File: config.mk
export PLATFORM = ihp-sg13g2
export DESIGN_NAME = fetch_ibuff_flat
export DESIGN_NICKNAME = d
export VERILOG_FILES = /design/src/rtl/fetch_pkg.sv /design/src/rtl/fetch_ibuff_if.sv /design/src/rtl/fetch_ibuff_mem.sv /design/src/rtl/fetch_ibuff.sv /design/src/flat_wrapper.sv
export SDC_FILE = /design/constraint.sdc
export NUM_CORES = 1
export LEC_CHECK = 0
export ABC_AREA = 1
export BUFFER_PORTS_ARGS = -buffer_cell sg13g2_buf_2
export CORE_MARGIN = 35
export CORE_UTILIZATION = 30
export DETAILED_ROUTE_END_ITERATION = 8
export SETUP_SLACK_MARGIN = 0.5
export SYNTH_ARGS = -nofsm -noshare
export SYNTH_HDL_FRONTEND = slang
export SYNTH_SLANG_ARGS = --single-unit
File: constraint.sdc
create_clock -name clk -period 1.5 [get_ports clk]
set_input_delay 0.075 -clock clk [delete_from_list [all_inputs] [get_ports clk]]
set_output_delay 0.075 -clock clk [all_outputs]
set_load 0.02 [all_outputs]
File: src/rtl/fetch_pkg.sv
// Shared fetch-side types: instruction width, buffer entry layout and the
// instruction-buffer FSM state encoding.
package fetch_pkg;

  localparam int XLEN = 32;

  typedef struct packed {
    logic [XLEN-1:0] instr;
    logic [XLEN-1:0] pc;
    logic            exc;
  } ibuff_entry_t;

  typedef enum logic {
    IBUFF_RUN  = 1'b0,
    IBUFF_HOLD = 1'b1
  } ibuff_state_t;

endpackage

File: src/rtl/fetch_ibuff_if.sv
// f2 -> ibuff -> decode handshake bundle. Both sides use valid/ready: a word
// moves on a rising edge only when its valid and the receiver's ready are high.
interface fetch_ibuff_if #(
    parameter int DEPTH = 8
);
    logic                        f2_valid;
    logic [fetch_pkg::XLEN-1:0]  f2_instr;
    logic [fetch_pkg::XLEN-1:0]  f2_pc;
    logic                        f2_exc;
    logic                        ibuff_ready;
    logic                        flush;
    logic                        dec_valid;
    logic [fetch_pkg::XLEN-1:0]  dec_instr;
    logic [fetch_pkg::XLEN-1:0]  dec_pc;
    logic                        dec_exc;
    logic                        dec_ready;
    logic [$clog2(DEPTH):0]      ibuff_count;

    modport master (
        output f2_valid, f2_instr, f2_pc, f2_exc, flush, dec_ready,
        input  ibuff_ready, dec_valid, dec_instr, dec_pc, dec_exc, ibuff_count
    );

    modport slave (
        input  f2_valid, f2_instr, f2_pc, f2_exc, flush, dec_ready,
        output ibuff_ready, dec_valid, dec_instr, dec_pc, dec_exc, ibuff_count
    );
endinterface

File: src/rtl/fetch_ibuff_mem.sv
// ibuff_mem: DEPTH x entry register array, synchronous write, asynchronous
// read, cleared to zero by the active-low asynchronous reset.
module ibuff_mem
    import fetch_pkg::*;
#(
    parameter int DEPTH = 8
) (
    input  logic                     clk,
    input  logic                     rst,
    input  logic                     i_we,
    input  logic [$clog2(DEPTH)-1:0] i_waddr,
    input  ibuff_entry_t             i_wdata,
    input  logic [$clog2(DEPTH)-1:0] i_raddr,
    output ibuff_entry_t             o_rdata
);
    ibuff_entry_t r_mem [DEPTH];

    always_ff @(posedge clk or negedge rst) begin
        if (!rst) begin
            for (int i = 0; i < DEPTH; i++) r_mem[i] <= '0;
        end else if (i_we) begin
            r_mem[i_waddr] <= i_wdata;
        end
    end

    assign o_rdata = r_mem[i_raddr];
endmodule

File: src/rtl/fetch_ibuff.sv
// fetch_ibuff: circular instruction buffer between f2 and decode with an
// exception hold state. Define IBUFF_BYPASS_EN for empty-buffer f2->decode forwarding.
module fetch_ibuff
    import fetch_pkg::*;
#(
    parameter int DEPTH = 8
) (
    input  logic          clk,
    input  logic          rst,
    fetch_ibuff_if.slave  bus,
    output ibuff_state_t  o_dbg_state
);
    localparam int            AW       = $clog2(DEPTH);
    localparam logic [AW:0]   FULL_CNT = (AW+1)'(DEPTH);

    logic [AW-1:0] r_wr_ptr, r_rd_ptr;
    logic [AW:0]   r_count;
    ibuff_state_t  r_state, w_state_nxt;
    ibuff_entry_t  w_wr_entry, w_rd_entry;
    logic          w_hold, w_ready, w_stored_valid, w_bypass, w_enq, w_deq;

    assign w_hold         = (r_state == IBUFF_HOLD);
    assign w_ready        = (r_count != FULL_CNT) && !w_hold && !bus.flush;
    assign w_stored_valid = (r_count != '0) && !bus.flush;

`ifdef IBUFF_BYPASS_EN
    assign w_bypass = (r_count == '0) && bus.f2_valid && bus.dec_ready && !w_hold && !bus.flush;
`else
    assign w_bypass = 1'b0;
`endif

    // A bypassed word goes straight to decode and never touches storage.
    assign w_enq = bus.f2_valid && w_ready && !w_bypass;
    assign w_deq = w_stored_valid && bus.dec_ready;

    assign w_wr_entry = '{instr: bus.f2_instr, pc: bus.f2_pc, exc: bus.f2_exc};

    ibuff_mem #(.DEPTH(DEPTH)) u_mem (
        .clk     (clk),
        .rst     (rst),
        .i_we    (w_enq),
        .i_waddr (r_wr_ptr),
        .i_wdata (w_wr_entry),
        .i_raddr (r_rd_ptr),
        .o_rdata (w_rd_entry)
    );

    always_comb begin
        w_state_nxt = r_state;
        if (bus.flush) begin
            w_state_nxt = IBUFF_RUN;
        end else if (r_state == IBUFF_RUN && (w_enq || w_bypass) && bus.f2_exc) begin
            w_state_nxt = IBUFF_HOLD;
        end
    end

    always_ff @(posedge clk or negedge rst) begin
        if (!rst) begin
            r_state  <= IBUFF_RUN;
            r_wr_ptr <= '0;
            r_rd_ptr <= '0;
            r_count  <= '0;
        end else begin
            r_state <= w_state_nxt;
            if (bus.flush) begin
                r_wr_ptr <= '0;
                r_rd_ptr <= '0;
                r_count  <= '0;
            end else begin
                if (w_enq) r_wr_ptr <= r_wr_ptr + 1'b1;
                if (w_deq) r_rd_ptr <= r_rd_ptr + 1'b1;
                if (w_enq && !w_deq)      r_count <= r_count + 1'b1;
                else if (w_deq && !w_enq) r_count <= r_count - 1'b1;
            end
        end
    end

    always_comb begin
        bus.dec_valid = w_stored_valid || w_bypass;
        bus.dec_instr = w_rd_entry.instr;
        bus.dec_pc    = w_rd_entry.pc;
        bus.dec_exc   = w_rd_entry.exc;
        if (w_bypass) begin
            bus.dec_instr = bus.f2_instr;
            bus.dec_pc    = bus.f2_pc;
            bus.dec_exc   = bus.f2_exc;
        end
    end

    assign bus.ibuff_ready = w_ready;
    assign bus.ibuff_count = r_count;
    assign o_dbg_state     = r_state;
endmodule

File: src/flat_wrapper.sv
// flat-port wrapper written by rule: the top's interface ports become plain ports
module fetch_ibuff_flat import fetch_pkg::*;
#(
    parameter int DEPTH = 8
)
  (clk, rst, o_dbg_state, bus_f2_valid, bus_f2_instr, bus_f2_pc, bus_f2_exc, bus_flush, bus_dec_ready, bus_ibuff_ready, bus_dec_valid, bus_dec_instr, bus_dec_pc, bus_dec_exc, bus_ibuff_count);
  fetch_ibuff_if #(.DEPTH(DEPTH)) bus_i ();
  input  logic clk;
  input  logic rst;
  output ibuff_state_t o_dbg_state;
  input wire logic [$bits(bus_i.f2_valid)-1:0] bus_f2_valid;
  input wire logic [$bits(bus_i.f2_instr)-1:0] bus_f2_instr;
  input wire logic [$bits(bus_i.f2_pc)-1:0] bus_f2_pc;
  input wire logic [$bits(bus_i.f2_exc)-1:0] bus_f2_exc;
  input wire logic [$bits(bus_i.flush)-1:0] bus_flush;
  input wire logic [$bits(bus_i.dec_ready)-1:0] bus_dec_ready;
  output wire logic [$bits(bus_i.ibuff_ready)-1:0] bus_ibuff_ready;
  output wire logic [$bits(bus_i.dec_valid)-1:0] bus_dec_valid;
  output wire logic [$bits(bus_i.dec_instr)-1:0] bus_dec_instr;
  output wire logic [$bits(bus_i.dec_pc)-1:0] bus_dec_pc;
  output wire logic [$bits(bus_i.dec_exc)-1:0] bus_dec_exc;
  output wire logic [$bits(bus_i.ibuff_count)-1:0] bus_ibuff_count;
  assign bus_i.f2_valid = bus_f2_valid;
  assign bus_i.f2_instr = bus_f2_instr;
  assign bus_i.f2_pc = bus_f2_pc;
  assign bus_i.f2_exc = bus_f2_exc;
  assign bus_i.flush = bus_flush;
  assign bus_i.dec_ready = bus_dec_ready;
  assign bus_ibuff_ready = bus_i.ibuff_ready;
  assign bus_dec_valid = bus_i.dec_valid;
  assign bus_dec_instr = bus_i.dec_instr;
  assign bus_dec_pc = bus_i.dec_pc;
  assign bus_dec_exc = bus_i.dec_exc;
  assign bus_ibuff_count = bus_i.ibuff_count;
  fetch_ibuff #(.DEPTH(DEPTH)) u_core (.clk(clk), .rst(rst), .bus(bus_i), .o_dbg_state(o_dbg_state));
endmodule
==> results of run 1 <==
-- cell usage in the layout (no fill, tap or decap), types with 2 or more instances in the layout --
cell type      netlist  final
a21o_1              19     19
a21oi_1            110     84
a21oi_2             32     58
a221oi_1           105    105
a22oi_1             55     55
buf_1               45    236
buf_16               4    331
buf_2               68    196
buf_4               40     38
buf_8               54    132
dfrbpq_1           531    524
dfrbpq_2             0      7
dlygate4sd3_1        0     41
inv_1              125    122
inv_2                4      3
inv_4                0      2
inv_8                1      2
mux2_1              35     35
nand2_1            513    388
nand2_2              4    129
nand2b_1            97     97
nand3_1             54     54
nor2_1              74     31
nor2_2              12     55
nor2b_1             16      8
nor2b_2              2     10
nor3_1               3      3
nor4_2               0      6
o21ai_1            513    513
-- cells by family (layout without fill, tap and decap cells) --
logic type,count (synthesis),after routing,share of synthesized area (%)
and+or+nand+nor,783,783,13.55
DFF,531,531,57.89
AOI/OAI and AO/OA,834,834,18.87
xor gates and xnor gates,1,1,0.03230
buffers and inverters,341,1104,8.249
muxes,35,35,1.413
-- worst max-delay path by stage --
stage / to / startpoint / cells after the start
final: bus_dec_instr[6] / u_core.r_rd_ptr[0] / 9
after floorplan: u_core.u_mem.r_mem[51] / u_core.bus.ibuff_count[3] / 15
after CTS: bus_dec_pc[22] / u_core.r_rd_ptr[0] / 11
after detailed placement: bus_dec_pc[29] / u_core.r_rd_ptr[0] / 10
after global routing: u_core.u_mem.r_mem[485] / u_core.bus.ibuff_count[3] / 14
after global placement: bus_dec_instr[11] / u_core.r_rd_ptr[0] / 7
-- cell type report --
| cell class | instances | area share [%] |
|---|---|---|
| inverters | 130 | 1.185 |
| clock buffers | 98 | 6.765 |
| multi-input cells | 1653 | 24.45 |
| repair buffers | 876 | 27.99 |
| flip-flops and latches | 531 | 39.61 |
-- where the power goes --
group          total (W)  switching [W]  internal [W]
Combinational    0.00992        0.00504       0.00488
Sequential        0.0232       0.000836        0.0223
Clock             0.0141        0.00458       0.00948
-- layer usage --
layer	global-route usage, %	vias up	routed length (microns)	share of wire (%)
Metal5	0	-	0	0
Metal1	-	10640	-	-
Metal4	0.03542	0	2591	2.4
Metal2	14.95	10120	57460	53
Metal3	10.76	452	49260	45
-- critical path, stage by stage (launching register included) --
cell and delay, ns:
dfrbpq_2 0.20, buf_16 0.09, buf_2 0.08, buf_8 0.08
buf_1 0.08, o21ai_1 0.16, a21oi_1 0.08, a221oi_1 0.15
a22oi_1 0.13, buf_2 0.13
-- metrics by stage --
step	cell area [sq um]	TNS, ns	setup WS [ns]	total power (W)	util (%)
4_1_cts	60040	-4.696	-0.1341	0.04632	40.65
3_3_place_gp	48420	-0.08366	-0.02178	0.03071	32.78
6_report	65710	-1.841	-0.09098	0.04714	44.49
5_1_grt	65710	-67.61	-0.2345	0.04878	44.49
3_5_place_dp	48440	-1.056	-0.1344	0.03085	32.79
2_1_floorplan	46240	0	0.2744	0.02765	-
-- what timing repair did --
action | CTS | global route
gates resized for setup | 590 | 469
gates cloned | 0 | 0
hold buffers | 19 | 22
endpoints found under the setup margin | 596 | 599
pin swaps | 83 | 73
setup buffers | 85 | 108
hold endpoints to repair | 55 | 94
-- flip-flops by register name, summed over array words and instances (netlist names) --
register / flops
u_core.r_rd_ptr: 3
u_core.o_dbg_state: 1
u_core.bus.ibuff_count: 4
u_core.u_mem.r_mem: 520
u_core.r_wr_ptr: 3
==> summary.txt, run 1 <==
run status = finished with violations
violated checks = max-fanout violations, negative setup slack
Final WS setup = -0.09098 ns
Worst Hold Path Cells = 3
final wirelength = 109.3 mm
reg-to-reg critical path endpoint = u_core.r_wr_ptr[1]
static leakage = 5860 nW
Worst slew margin = 89.20%
# port buffers = 141
Mapped Nets = 2,595
Seq. cell area = 26,030 sq um
Hold Worst Slack = 0.05849 ns
vias per inst = 6.452
post-synthesis cell type with the largest combined area = dfrbpq_1
number of failing hold endpoints at the final stage = 0
number of standard cells after synthesis = 2,525
Area growth syn-to-layout = 46.22%
CTS max path bufs = 3
initial cell density of the core = 30.43%
CTS Buf Count = 84
Arrival @ worst endpoint = 1.52 ns
vias in the first global route = 21,060
core region area = 147,700 sq um
Hold Startpoint = bus_f2_pc[23]
number of max-fanout violations in the final report = 1
setup slack of the most critical reg-to-reg path = -0.03 ns
biggest fanout along the worst timing path = 8
Syn Area/Cell = 17.80 sq um
number of vias after detailed routing = 21,220
worst endpoint required time = 1.42 ns
proportion of netlist area held by the largest area contributor = 57.89%
global-route wire length before repair = 156.5 mm
clock tree from TritonCTS = done
launch point of the worst reg-to-reg path = u_core.bus.ibuff_count[3]
dpl hpwl = 75.34 mm
total power density per cell area = 717.3 nW/um^2
grt total ovfl = 0
unrepaired setup endpoints after global routing = yes
number of levels in the clock H-tree = 4
Critical Setup Path Class = flop to output port
routed wirelength normalized by instance count = 33.25 microns
footprint of the multi-input gates = 16,060 sq um
width of the die = 457.0 microns
Placer Congestion = 0.4892
Unique masters post-synth = 29
tap cells = 0
Max Clk Rate = 628.5 MHz
netlist area before placement = 44,940 sq um
DRC marker count from the first detailed-route iteration = 1,077
largest net degree at the start of global routing = 17
most common flop cell mapped by yosys = dfrbpq_1
total instance count after detailed placement = 2,956
number of placement rows = 101
count of nets left with antenna violations after detail routing = 0
Clk Latency, worst-skew pair = 0.36 ns
path depth of the worst reg2reg path = 18
number of antenna diodes = 0
filler instances = 8,162
clock sink total = 531
FF+latch count, synth = 531
number of placed I/O pins = 142
Total Nets Final = 3,346
Worst setup EP type = output port
cell types with the highest counts after synthesis = 531 x dfrbpq_1, 513 x nand2_1, 513 x o21ai_1
final worst path period share = 106.1%
worst-case vdd ir drop = 0.02195 V
Worst Setup Start Kind = flop
clock edge transition at the registers on the reported setup and hold paths = 0.03 ns
Slew @ Worst Pin = 0.2707 ns
detailed-route DRC error count = 0
number of antenna violations at the first check in global routing = 1
clk_skew = 0.04283 ns
Final Instance Count excl. Fillers = 3,288
part of the Yosys area used for sequential elements = 57.89%
endpoint of the worst hold path = u_core.u_mem.r_mem[24]
die boundary height = 457.0 microns
worst hold path class = primary input to flop
share of post-route cells with drive strength above 1 = 29.50%
Die Area = 208,900 sq um
first-pass detailed-route iteration total = 5
max-cap violation count = 0
post-route minimum period = 1.591 ns
cell with the most instances after synthesis = dfrbpq_1
Finish-stage setup viols = 59
top cells by area, synth = dfrbpq_1 58%, o21ai_1 10%, nand2_1 8.3%, a221oi_1 3.4%, buf_8 2.8%
number of warning messages in the yosys log = 1
total track usage = 6.346%
Slew Limit Fails = 0
root buffer cell = buf_16
No activity file was read; power rests on OpenSTA's default activity.
==> run 2: changes to the inputs <==
--- a/config.mk
+++ b/config.mk
@@ -10,7 +10,7 @@
 export CORE_MARGIN = 35
 export CORE_UTILIZATION = 30
 export DETAILED_ROUTE_END_ITERATION = 8
-export SETUP_SLACK_MARGIN = 0.5
+export SETUP_SLACK_MARGIN = 0.3
 export SYNTH_ARGS = -nofsm -noshare
 export SYNTH_HDL_FRONTEND = slang
 export SYNTH_SLANG_ARGS = --single-unit
==> run 2 against run 1 <==
  * The run still ends with max-fanout violations, negative setup slack unresolved
  * Final cell count shrank 2.8%
  * Utilization shrank 1.4 points
  * Fmax shrank 0.78%
  * Clock power is essentially flat
  * Sequential power is essentially flat
  * Largest power group unchanged
  * Final area shrank 3.2%
  * Non-clock buffer count shrank 93
  * Die area is the same
==> summary.txt, run 2 (synthesis results as in run 1) <==
largest net degree at the start of global routing = 17 (unchanged)
width of the die = 457.0 microns (unchanged)
CTS Buf Count = 84 (unchanged)
Die Area = 208,900 sq um (unchanged)
Worst slew margin = 88.85% (was 89.20%)
initial cell density of the core = 30.43% (unchanged)
number of antenna violations at the first check in global routing = 0 (was 1)
violated checks = max-fanout violations, negative setup slack (unchanged)
detailed-route DRC error count = 0 (unchanged)
biggest fanout along the worst timing path = 7 (was 8)
most frequent cells in the layout = 525 x dfrbpq_1, 513 x o21ai_1, 420 x nand2_1, 303 x buf_16, 201 x buf_2 (was 524 x dfrbpq_1, 513 x o21ai_1, 388 x nand2_1, 331 x buf_16, 236 x buf_1)
number of placed I/O pins = 142 (unchanged)
Total Nets Final = 3,253 (was 3,346)
Finish-stage setup viols = 22 (was 59)
total power density per cell area = 745.2 nW/um^2 (was 717.3 nW/um^2)
path depth of the worst reg2reg path = 13 (was 18)
Area growth syn-to-layout = 41.51% (was 46.22%)
sequential share of power = 48.8% (was 49.1%)
most used cell, CP = buf_8 (was buf_2)
vias per inst = 6.644 (was 6.452)
Slew Limit Fails = 0 (unchanged)
largest delay contributor family on the critical path = buffers and inverters (was compound AO/OA/AOI/OAI gates)
static leakage = 5964 nW (was 5860 nW)
endpoint of the worst hold path = u_core.u_mem.r_mem[52] (was u_core.u_mem.r_mem[24])
combinational share of power = 21.5% (was 21.1%)
share of post-route cells with drive strength above 1 = 28.98% (was 29.50%)
register with the highest flop count = u_core.u_mem.r_mem (unchanged)
Worst Setup Start Kind = flop (unchanged)
number of flip-flops under the largest register name = 520 (unchanged)
post-route minimum period = 1.603 ns (was 1.591 ns)
post-route total power = 0.04739 W (was 0.04714 W)
worst-path cell chain = nor2_2 -> buf_8 -> buf_16 -> buf_16 -> buf_8 -> a221oi_1 -> a21oi_2 -> buf_8 (was buf_16 -> buf_2 -> buf_8 -> buf_1 -> o21ai_1 -> a21oi_1 -> a221oi_1 -> a22oi_1 -> buf_2)
tap cells = 0 (unchanged)
switch share = 21.91% (was 22.19%)
clock edge transition at the registers on the reported setup and hold paths = 0.02 ns (was 0.03 ns)
number of antenna diodes = 0 (unchanged)
worst-case vdd ir drop = 0.01608 V (was 0.02195 V)
Clk Latency, worst-skew pair = 0.34 ns (was 0.36 ns)
final core utilization = 43.05% (was 44.49%)
count of nets left with antenna violations after detail routing = 0 (unchanged)
Worst Hold Path Cells = 3 (unchanged)
Arrival @ worst endpoint = 1.53 ns (was 1.52 ns)
worst hold path class = primary input to flop (unchanged)
vias in the first global route = 20,870 (was 21,060)
sw power = 0.01038 W (was 0.01046 W)
Placer Congestion = 0.4837 (was 0.4892)
die boundary height = 457.0 microns (unchanged)
number of levels in the clock H-tree = 4 (unchanged)
# port buffers = 141 (unchanged)
final worst path period share = 106.9% (was 106.1%)
number of max-fanout violations in the final report = 1 (unchanged)
clock network power share = 29.7% (was 29.8%)
final setup TNS = -0.5050 ns (was -1.841 ns)
clock tree from TritonCTS = done (unchanged)
dpl hpwl = 75.93 mm (was 75.34 mm)
Hold Startpoint = bus_f2_instr[19] (was bus_f2_pc[23])
clock sink total = 531 (unchanged)
reg-to-reg critical path endpoint = u_core.u_mem.r_mem[89] (was u_core.r_wr_ptr[1])
number of vias after detailed routing = 21,230 (was 21,220)
first-pass detailed-route iteration total = 5 (unchanged)
core region area = 147,700 sq um (unchanged)
launch point of the worst reg-to-reg path = u_core.bus.ibuff_count[3] (unchanged)
worst endpoint required time = 1.42 ns (about the same)
final wirelength = 109.1 mm (was 109.3 mm)
CTS max path bufs = 3 (unchanged)
total track usage = 6.323% (was 6.346%)
Critical Setup Path Class = flop to output port (unchanged)
Slew @ Worst Pin = 0.2797 ns (was 0.2707 ns)
number of placement rows = 101 (unchanged)
Worst setup EP type = output port (unchanged)
Hold Worst Slack = 0.04041 ns (was 0.05849 ns)
root buffer cell = buf_16 (unchanged)
setup slack of the most critical reg-to-reg path = 0.10 ns (was -0.03 ns)
DRC marker count from the first detailed-route iteration = 1,096 (was 1,077)
grt total ovfl = 0 (unchanged)
unrepaired setup endpoints after global routing = yes (unchanged)
clk_skew = 0.01353 ns (was 0.04283 ns)
routed wirelength normalized by instance count = 34.16 microns (was 33.25 microns)
Max Clk Rate = 623.7 MHz (was 628.5 MHz)
largest incremental delay on the critical path = 0.26 ns (was 0.20 ns)
run status = finished with violations (unchanged)
leading cell type in the layout, fill and taps excluded = dfrbpq_1 (unchanged)
Int Power = 0.03700 W (was 0.03667 W)
Final WS setup = -0.1035 ns (was -0.09098 ns)
max-cap violation count = 0 (unchanged)
crit path buf inv count = 5 (unchanged)
number of failing hold endpoints at the final stage = 0 (unchanged)
global-route wire length before repair = 155.9 mm (was 156.5 mm)
Critical-path top delay cell = dfrbpq_2 (unchanged)
## run 2: changes by cell type in the layout (fill, tap and decap cells not counted), moves of 6 or more
| cell | previous run | this run |
|---|---|---|
| dlygate4sd3_1 | 41 | 25 |
| buf_8 | 132 | 118 |
| buf_4 | 38 | 44 |
| nor2_2 | 55 | 64 |
| buf_16 | 331 | 303 |
| nor2_1 | 31 | 22 |
| nand2_1 | 388 | 420 |
| nand2_2 | 129 | 97 |
| a21oi_2 | 58 | 70 |
| a21oi_1 | 84 | 72 |
| buf_1 | 236 | 190 |
## run 2: through the flow
step / worst slack, ns / cells / cell area, sq um
floorplan: 0.2740 / 2525 / 44950
global placement: 0.07610 / 2937 / 48640
detailed placement: 0.02751 / 2940 / 48670
CTS: -0.1024 / 3128 / 58780
global route: -0.2062 / 3195 / 63590
finish: -0.1035 / 3195 / 63590
## run 2: repair_timing
item / 4_1_cts / 5_1_grt
endpoints found under the hold margin: 92 / 0
setup endpoints to repair: 537 / 591
pin swaps: 74 / 95
resized for setup: 511 / 414
setup buffers: 65 / 67
hold buffers: 25 / 0
## run 2: worst max path at each step
stage	startpoint	endpoint	slack, ns	cells after the start
after floorplan	u_core.bus.ibuff_count[3]	u_core.u_mem.r_mem[51]	0.27	15
after detailed placement	u_core.bus.ibuff_count[1]	u_core.u_mem.r_mem[399]	0.03	12
after global routing	u_core.r_rd_ptr[0]	bus_dec_instr[26]	-0.21	8
final	u_core.r_rd_ptr[0]	bus_dec_instr[26]	-0.10	8
after global placement	u_core.r_rd_ptr[0]	bus_dec_instr[26]	0.08	8
after CTS	u_core.r_rd_ptr[0]	bus_dec_pc[1]	-0.10	8
## run 2: tightest hold or removal path: stages
cell and delay, ns:
buf_2 0.05, inv_1 0.11, a21oi_2 0.07
## run 2: routing by layer
metal	global-route usage (%)	share of wire [%]	routed length, microns	vias up
Metal5	0	0.016	18	-
Metal4	0.02165	3.2	3493	4
Metal3	10.77	45	49020	595
Metal2	14.84	52	56610	10170
Metal1	-	-	-	10450
## run 2: area by class of cell
cell class                      instances  area [sq um]
Clock buffer                           98          4445
Fill cell                            8239         84110
Inverter                              130         753.0
Multi-Input combinational cell       1653         16040
Sequential cell                       531         26020
Timing Repair Buffer                  783         16330
## run 2: power groups by stage
stage	logic, W	registers [W]	clock network [W]
floorplan	0.00451	0.0230	0
global placement	0.00749	0.0232	0
detailed placement	0.00757	0.0232	0
CTS	0.00904	0.0231	0.0141
global route	0.0111	0.0233	0.0146
finish	0.0102	0.0231	0.0141
